===== src/rtl/obf_lut_seq_pkg.sv =====
// Shared definitions for the sequenced obfuscator substitution LUT: FSM states,
// instruction type codes, class-map field layout and the parity helper.
package obf_lut_seq_pkg;

    typedef enum logic [1:0] {
        ST_IDLE   = 2'd0,
        ST_LOOKUP = 2'd1,
        ST_EMIT   = 2'd2
    } state_e;

    localparam int INSN_TYPE_W = 3;
    localparam int PAYLOAD_W   = 13;

    localparam logic [INSN_TYPE_W-1:0] OBF_INSN_TYPE_ANY    = 3'd0;
    localparam logic [INSN_TYPE_W-1:0] OBF_INSN_TYPE_ALU    = 3'd1;
    localparam logic [INSN_TYPE_W-1:0] OBF_INSN_TYPE_LOAD   = 3'd2;
    localparam logic [INSN_TYPE_W-1:0] OBF_INSN_TYPE_STORE  = 3'd3;
    localparam logic [INSN_TYPE_W-1:0] OBF_INSN_TYPE_BRANCH = 3'd4;

    // Map word is {en, var_log2, len, start}; start is ADDR_W wide, at bit 0
    localparam int MAP_START_LSB = 0;
    localparam int MAP_LEN_W     = 3;
    localparam int MAP_VAR_W     = 2;

    localparam int LUT_DEFAULT_IDX = 0;

    function automatic logic even_parity(input logic [63:0] word);
        return ^word;
    endfunction

endpackage


===== src/rtl/obf_lut_ram.sv =====
// LUT storage with two combinational read ports and one write port.
// With OBF_LUT_SEQ_PARITY_EN defined, each word carries an even-parity bit.
module obf_lut_ram
    import obf_lut_seq_pkg::*;
#(
    parameter int DATA_W = 16,
    parameter int ADDR_W = 6
) (
    input  logic              clk,
    input  logic              we,
    input  logic [ADDR_W-1:0] waddr,
    input  logic [DATA_W-1:0] wdata,
    input  logic [ADDR_W-1:0] raddr0,
    input  logic [ADDR_W-1:0] raddr1,
    output logic [DATA_W-1:0] rdata0,
    output logic [DATA_W-1:0] rdata1
`ifdef OBF_LUT_SEQ_PARITY_EN
    ,
    output logic              rpar0,
    output logic [DATA_W-1:0] rdata_dflt
`endif
);
    localparam int DEPTH = 2**ADDR_W;

`ifdef OBF_LUT_SEQ_PARITY_EN
    logic [DATA_W:0] mem_r [DEPTH];

    // Word write with parity generated on the way in
    always_ff @(posedge clk) begin
        if (we) begin
            mem_r[waddr] <= {even_parity(64'(wdata)), wdata};
        end
    end

    assign rdata0     = mem_r[raddr0][DATA_W-1:0];
    assign rpar0      = mem_r[raddr0][DATA_W];
    assign rdata1     = mem_r[raddr1][DATA_W-1:0];
    assign rdata_dflt = mem_r[ADDR_W'(LUT_DEFAULT_IDX)][DATA_W-1:0];
`else
    logic [DATA_W-1:0] mem_r [DEPTH];

    // Word write; contents are not reset
    always_ff @(posedge clk) begin
        if (we) begin
            mem_r[waddr] <= wdata;
        end
    end

    assign rdata0 = mem_r[raddr0];
    assign rdata1 = mem_r[raddr1];
`endif

endmodule


===== src/rtl/obf_lut_seq.sv =====
// Sequenced obfuscator substitution LUT: class map -> key-selected variant -> streamed entries.
// Optional LUT parity checking with sticky par_err is enabled by OBF_LUT_SEQ_PARITY_EN.
module obf_lut_seq
    import obf_lut_seq_pkg::*;
#(
    parameter int IDX_W  = 8,
    parameter int KEY_W  = 8,
    parameter int OUT_W  = 16,
    parameter int ADDR_W = 6,
    parameter int MAP_W  = 4
) (
    input  logic              clk,
    input  logic              rst,
    input  logic              req_valid,
    output logic              req_ready,
    input  logic [IDX_W-1:0]  req_index,
    input  logic [KEY_W-1:0]  req_key,
    output logic              out_valid,
    input  logic              out_ready,
    output logic [OUT_W-1:0]  out_sub,
    output logic [OUT_W-1:0]  out_imm,
    output logic              out_last,
    input  logic              cfg_we,
    input  logic              cfg_sel,
    input  logic [ADDR_W-1:0] cfg_addr,
    input  logic [OUT_W-1:0]  cfg_wdata,
    output logic              busy,
    output logic              cfg_err
`ifdef OBF_LUT_SEQ_PARITY_EN
    ,
    output logic              par_err
`endif
);
    localparam int MAP_LEN_LSB = MAP_START_LSB + ADDR_W;
    localparam int MAP_VAR_LSB = MAP_LEN_LSB + MAP_LEN_W;
    localparam int MAP_EN_BIT  = MAP_VAR_LSB + MAP_VAR_W;
    localparam int MAP_DATA_W  = MAP_EN_BIT;
    localparam int MAP_DEPTH   = 2**MAP_W;
    localparam int VARIANT_W   = (1 << MAP_VAR_W) - 1;
    localparam int PROD_W      = VARIANT_W + MAP_LEN_W;

    localparam logic [MAP_LEN_W-1:0] LEN_ONE  = MAP_LEN_W'(1);
    localparam logic [ADDR_W-1:0]    ADDR_ONE = ADDR_W'(1);
    localparam logic [VARIANT_W:0]   VAR_ONE  = (VARIANT_W+1)'(1);

    state_e state_r, state_nx_s;

    logic [IDX_W-1:0]      index_r;
    logic [KEY_W-1:0]      key_r;
    logic [ADDR_W-1:0]     base_r;
    logic [MAP_LEN_W-1:0]  len_r;
    logic [MAP_LEN_W-1:0]  cnt_r;
    logic                  out_valid_r, out_last_r, busy_r, req_ready_r, cfg_err_r;
    logic [OUT_W-1:0]      out_sub_r, out_imm_r;

    logic [MAP_DATA_W-1:0] map_data_r [MAP_DEPTH];
    logic [MAP_DEPTH-1:0]  map_en_r;

    logic                  accept_s, load_s, cfg_ok_s, lut_we_s, map_we_s;
    logic [MAP_W-1:0]      map_idx_s;
    logic [MAP_DATA_W-1:0] map_word_s;
    logic [ADDR_W-1:0]     start_s, base_raw_s, base_s, rd_addr_s;
    logic [MAP_LEN_W-1:0]  len_s, len_eff_s, len_nx_s, cnt_nx_s;
    logic [MAP_VAR_W-1:0]  var_log2_s;
    logic [VARIANT_W:0]    mask_full_s;
    logic [VARIANT_W-1:0]  variant_s;
    logic [PROD_W-1:0]     prod_s;
    logic                  mapped_s, last_nx_s, last_s;
    logic [OUT_W-1:0]      rd_sub_s, rd_imm_s, sub_nx_s;
    logic                  unused_s;

    assign accept_s = (state_r == ST_IDLE) && req_valid && req_ready_r;
    assign cfg_ok_s = cfg_we && !busy_r && !accept_s;
    assign lut_we_s = cfg_ok_s && !cfg_sel;
    assign map_we_s = cfg_ok_s && cfg_sel;

    // Class-map decode and variant base address
    assign map_idx_s   = index_r[MAP_W-1:0];
    assign map_word_s  = map_data_r[map_idx_s];
    assign start_s     = map_word_s[MAP_START_LSB +: ADDR_W];
    assign len_s       = map_word_s[MAP_LEN_LSB +: MAP_LEN_W];
    assign var_log2_s  = map_word_s[MAP_VAR_LSB +: MAP_VAR_W];
    assign mask_full_s = (VAR_ONE << var_log2_s) - VAR_ONE;
    assign variant_s   = key_r[VARIANT_W-1:0] & mask_full_s[VARIANT_W-1:0];
    assign prod_s      = PROD_W'(variant_s) * PROD_W'(len_s);
    assign base_raw_s  = start_s + ADDR_W'(prod_s);
    assign mapped_s    = map_en_r[map_idx_s] && (len_s != {MAP_LEN_W{1'b0}});
    assign base_s      = mapped_s ? base_raw_s : ADDR_W'(LUT_DEFAULT_IDX);
    assign len_eff_s   = mapped_s ? len_s : LEN_ONE;

    assign unused_s = ^{index_r[IDX_W-1:MAP_W], key_r[KEY_W-1:VARIANT_W], mask_full_s[VARIANT_W]};

    // Address, count and last flag of the beat loaded at the next edge
    always_comb begin
        if (state_r == ST_LOOKUP) begin
            rd_addr_s = base_s;
            cnt_nx_s  = {MAP_LEN_W{1'b0}};
            len_nx_s  = len_eff_s;
        end else begin
            rd_addr_s = base_r + ADDR_W'(cnt_r) + ADDR_ONE;
            cnt_nx_s  = cnt_r + LEN_ONE;
            len_nx_s  = len_r;
        end
        last_nx_s = (cnt_nx_s == (len_nx_s - LEN_ONE));
    end

`ifdef OBF_LUT_SEQ_PARITY_EN
    logic             rd_par_s, par_bad_s, par_err_r;
    logic [OUT_W-1:0] rd_dflt_s;

    assign par_bad_s = (even_parity(64'(rd_sub_s)) != rd_par_s);
    assign par_err   = par_err_r;

    // A parity fault substitutes the default entry and ends the sequence
    always_comb begin
        if (par_bad_s) begin
            sub_nx_s = rd_dflt_s;
            last_s   = 1'b1;
        end else begin
            sub_nx_s = rd_sub_s;
            last_s   = last_nx_s;
        end
    end

    // Sticky parity error flag
    always_ff @(posedge clk or posedge rst) begin
        if (rst) begin
            par_err_r <= 1'b0;
        end else if (load_s && par_bad_s) begin
            par_err_r <= 1'b1;
        end
    end
`else
    assign sub_nx_s = rd_sub_s;
    assign last_s   = last_nx_s;
`endif

    obf_lut_ram #(
        .DATA_W (OUT_W),
        .ADDR_W (ADDR_W)
    ) u_ram (
        .clk        (clk),
        .we         (lut_we_s),
        .waddr      (cfg_addr),
        .wdata      (cfg_wdata),
        .raddr0     (rd_addr_s),
        .raddr1     (rd_addr_s + ADDR_ONE),
        .rdata0     (rd_sub_s),
        .rdata1     (rd_imm_s)
`ifdef OBF_LUT_SEQ_PARITY_EN
        ,
        .rpar0      (rd_par_s),
        .rdata_dflt (rd_dflt_s)
`endif
    );

    // FSM state register
    always_ff @(posedge clk or posedge rst) begin
        if (rst) begin
            state_r <= ST_IDLE;
        end else begin
            state_r <= state_nx_s;
        end
    end

    // FSM next state and beat-load strobe
    always_comb begin
        state_nx_s = state_r;
        load_s     = 1'b0;
        case (state_r)
            ST_IDLE: begin
                if (accept_s) begin
                    state_nx_s = ST_LOOKUP;
                end else begin
                    state_nx_s = ST_IDLE;
                end
            end
            ST_LOOKUP: begin
                load_s     = 1'b1;
                state_nx_s = ST_EMIT;
            end
            ST_EMIT: begin
                if (out_ready && out_last_r) begin
                    state_nx_s = ST_IDLE;
                end else if (out_ready) begin
                    load_s     = 1'b1;
                    state_nx_s = ST_EMIT;
                end else begin
                    state_nx_s = ST_EMIT;
                end
            end
            default: begin
                state_nx_s = ST_IDLE;
            end
        endcase
    end

    // Request capture, sequence bookkeeping and registered outputs
    always_ff @(posedge clk or posedge rst) begin
        if (rst) begin
            index_r     <= {IDX_W{1'b0}};
            key_r       <= {KEY_W{1'b0}};
            base_r      <= {ADDR_W{1'b0}};
            len_r       <= {MAP_LEN_W{1'b0}};
            cnt_r       <= {MAP_LEN_W{1'b0}};
            out_valid_r <= 1'b0;
            out_sub_r   <= {OUT_W{1'b0}};
            out_imm_r   <= {OUT_W{1'b0}};
            out_last_r  <= 1'b0;
            busy_r      <= 1'b0;
            req_ready_r <= 1'b1;
            cfg_err_r   <= 1'b0;
        end else begin
            if (accept_s) begin
                index_r <= req_index;
                key_r   <= req_key;
            end
            if (state_r == ST_LOOKUP) begin
                base_r <= base_s;
                len_r  <= len_eff_s;
            end
            if (load_s) begin
                cnt_r      <= cnt_nx_s;
                out_sub_r  <= sub_nx_s;
                out_imm_r  <= rd_imm_s;
                out_last_r <= last_s;
            end
            out_valid_r <= (state_nx_s == ST_EMIT);
            busy_r      <= (state_nx_s != ST_IDLE);
            req_ready_r <= (state_nx_s == ST_IDLE);
            cfg_err_r   <= cfg_we && (busy_r || accept_s);
        end
    end

    // Class-map enables; cleared by reset so every class starts unmapped
    always_ff @(posedge clk or posedge rst) begin
        if (rst) begin
            map_en_r <= {MAP_DEPTH{1'b0}};
        end else if (map_we_s) begin
            map_en_r[cfg_addr[MAP_W-1:0]] <= cfg_wdata[MAP_EN_BIT];
        end
    end

    // Class-map fields; meaningless while the enable is clear, so not reset
    always_ff @(posedge clk) begin
        if (map_we_s) begin
            map_data_r[cfg_addr[MAP_W-1:0]] <= cfg_wdata[MAP_DATA_W-1:0];
        end
    end

    assign req_ready = req_ready_r;
    assign out_valid = out_valid_r;
    assign out_sub   = out_sub_r;
    assign out_imm   = out_imm_r;
    assign out_last  = out_last_r;
    assign busy      = busy_r;
    assign cfg_err   = cfg_err_r;

endmodule


===== config.mk =====
export PLATFORM = ihp-sg13g2
export DESIGN_NAME = obf_lut_seq
export DESIGN_NICKNAME = d
export VERILOG_FILES = /design/src/rtl/obf_lut_seq_pkg.sv /design/src/rtl/obf_lut_ram.sv /design/src/rtl/obf_lut_seq.sv
export SDC_FILE = /design/constraint.sdc
export NUM_CORES = 2
export LEC_CHECK = 0
export ABC_AREA = 1
export BUFFER_PORTS_ARGS = -buffer_cell sg13g2_buf_1
export CORE_MARGIN = 18
export CORE_UTILIZATION = 25
export CTS_CLUSTER_DIAMETER = 200
export DETAILED_ROUTE_END_ITERATION = 10
export PLACE_DENSITY = 0.37
export SLEW_MARGIN = 10
export SYNTH_ARGS = -nofsm -noshare
export SYNTH_HDL_FRONTEND = slang
export SYNTH_SLANG_ARGS = --single-unit

===== constraint.sdc =====
create_clock -name clk -period 6.25 [get_ports clk]
set_input_delay 1.25 -clock clk [delete_from_list [all_inputs] [get_ports clk]]
set_output_delay 1.25 -clock clk [all_outputs]
set_load 0.02 [all_outputs]

==> flow_summary_export.csv <==
group,metric,value,unit
status,outcome,"finished with violations",
status,violations,"fanout limit",
cts,cts.sinks,1273,
yosys,ys_warn_count,1,
critical_path,path_buf_inv,6,
die,die_w,745.5,microns
yosys,syn_avg_cell_area,14.85,sq um
global_routing,grt_max_degree,17,
sta,hold_slack,0.2836,ns
layout,final_common_cell,"nand2_1",
place,dpl_worst_slack,0.9014,ns
power,p_seq_share,36.4,%
routing,via_count,63220,
routing,first_pass_iters,5,
global_routing,grt_busiest_layer,"Metal2",
power,power.density,251.7,mW/mm^2
global_routing,grt_pass1_vias,63310,
sta,drv_fanout,2,
global_routing,grt_pass1_wl,549.1,mm
sta,finClkSkew,0.01705,ns
place,hpwl,310.9,mm
cts,cts_tree,"built",
critical_path,critPathLaunchType,"flop",
die,core-area,0.5011,sq mm
power,power_frac_clock,21.3,%
power,total_power,35.97,mW
layout,mostFrequentLayoutCells,"nand2_1 (2663), o21ai_1 (1456), dfrbpq_1 (1273)",
critical_path,rrSetupSlack,0.79,ns
layout,drive_gt1_share,3.836,%
critical_path,cp_max_fo,8,
global_routing,grt_use_metal3,15.51,%
routing,route.metal3.wl,187.4,mm
sta,slew_viol_final,0,
critical_path,cpLargestDelayFamily,"simple AND/OR/NAND/NOR gates",
yosys,ys_seq_area_share,49.56,%
sta,period_share,87.43,%
place,port_buffers,71,
global_routing,grtUsagemetal4,0.2246,%
sta,setup_violations,0,
cts,root_buffer,"buf_16",
cts,cts_max_path_buffers,4,
critical_path,slowest_delay,0.75,ns
critical_path,cp_data_required_time,6.58,ns
critical_path,endpoint_kind,"flop",
cts,clkTransAtPathRegs,0.02,ns
routing,post-route-drc-count,0,
critical_path,path_class,"flop to flop",
power,p_sw_share,41.24,%
global_routing,grt_overflow,0,
cts,insertion_delay,0.46,ns
sta,fmax,0.1830,GHz
sta,tns,0,ns
place,place_inst,10010,
critical_path,crit_top_cell,"nand3_1",
sta,layout_setup_ws,0.7856,ns
die,nWellTaps,0,
cts,htreeDepth,5,
die,die_h,745.5,microns
power,comb_power_share,42.2,%
layout,fin_nets,10260,
yosys,synth_area,0.1259,sq mm
die,io_pins,81,
cts,cts_buffers,209,
routing,routed_wl,395.5,mm
routing,vias_per_cell,6.181,
sta,tightestPinTransition,1.145,ns
cts,cts_setup_buffers,0,
global_routing,grt_usage,8.919,%
hold_path,hold_path.class,"flop to flop",
critical_path,cpMaxStageDelayCell,"xnor2_1",
sta,grt_setup_unrepaired,"false",
run,cap_violations,0,
power,ir_drop,15.16,mV
die,fp-row-count,187,
routing,dr_wl_metal4,11.81,mm
sta,hold_viol_final,0,
cts,hold_buffers,0,
critical_path,cp_data_arrival_time,5.79,ns
layout,instances_no_fill,10230,
power,power.switching,14.84,mW
die,initial_core_util,25.11,%
routing,wl_per_cell,38.67,microns
sta,fin_crit,5.464,ns
global_routing,antenna_found_initial,12,
yosys,syn_inst,8474,
yosys,synth_top_flop_cell,"dfrbpq_1",
yosys,ys_types,36,
place,place.gp.congestion,0.4874,
routing,wl_metal2,194.8,mm
power,leakage,22870,nW
power,p_int,21.11,mW
cts,ctsResizeCount,0,
die,dieArea,0.5558,sq mm
yosys,yosys_register_bits,1273,
global_routing,grt.metal2_usage,20.23,%
layout,areaGrowthSynthToFinish,13.56,%
sta,slew_headroom,54.34,%
routing,drtIter0Drc,3688,
routing,final_antenna_net_count,0,
[worst reg2reg max path: cells and delay by family, from the launching register on]
family        cells  stage delay [ns]
xor+xnor          1             0.76
flops             1             0.34
simple gates     21             2.85
buf+inv           6             1.38
[through the flow]
step                cell area [sq um]  util, %
floorplan                      134600        -
global placement               133400    26.61
detailed placement             133400    26.61
CTS                            142900    28.51
global route                   142900    28.52
finish                         142900    28.52
[state kept, by name, summed over array words and instances, names as in the netlist, 4 cells and up]
name and cells:
map_data_r 176, base_r 6, out_imm 16, out_sub 16, index_r 4, u_ram.mem_r 1024
map_en_r 16
[metal layers]
metal	up-vias	part of all wire, %
Metal4	39	3.0
Metal5	-	0.36
Metal1	31810	-
Metal3	1293	47
Metal2	30080	49
[cell type report]
cell class / count / area, sq um
Multi-Input combinational cell: 6117 / 51940
Sequential cell: 1273 / 62360
Fill cell: 34310 / 358200
Clock inverter: 2 / 14.52
Antenna cell: 8 / 43.55
Clock buffer: 210 / 9504
Tie cell: 1200 / 8709
Inverter: 218 / 1236
Timing Repair Buffer: 1200 / 9110
[cells by family (layout without fill, tap and decap cells)]
family / after synthesis / in the layout / synth area share [%]
compound gates: 2208 / 2208 / 16.74
xor+xnor: 14 / 14 / 0.1615
buf+inv: 1083 / 1630 / 9.171
flops: 1273 / 1273 / 49.56
mux: 4 / 4 / 0.05768
other cells: 1 / 1208 / 0.005768
simple gates: 3891 / 3891 / 24.30
[power groups by stage]
stage / clock (mW) / combinational (mW) / sequential [mW]
3_5_place_dp: 0 / 15.3 / 13.2
4_1_cts: 7.73 / 15.4 / 13.1
6_report: 7.67 / 15.2 / 13.1
3_3_place_gp: 0 / 15.3 / 13.2
2_1_floorplan: 0 / 9.99 / 13.0
5_1_grt: 8.06 / 16.8 / 13.2
[final timing paths]
kind                                    startpoint            endpoint  cells after the start
worst max register to register          index_r[2]          out_imm[3]                     28
worst min-delay path            u_ram.mem_r[39][6]  u_ram.mem_r[39][6]                      2
max in group asynchronous                      rst        map_en_r[11]                      5
worst max-delay path                    index_r[2]          out_imm[3]                     28
worst min register to register  u_ram.mem_r[39][6]  u_ram.mem_r[39][6]                      2
min in group asynchronous                      rst          out_imm[9]                      2
[Yosys cell counts, drive strengths merged (46+ instances only)]
cell | n | share of area, %
a21oi | 214 | 1.6
a22oi | 525 | 4.5
and2 | 79 | 0.57
buf | 865 | 8.2
dfrbpq | 1273 | 50
inv | 218 | 0.98
nand2 | 2694 | 16
nand2b | 46 | 0.34
nand3 | 402 | 2.9
nand4 | 177 | 1.5
nor2 | 233 | 1.4
nor2b | 184 | 1.3
nor3 | 46 | 0.34
o21ai | 1456 | 10
Note: power is estimated with default switching activity, not from simulation.
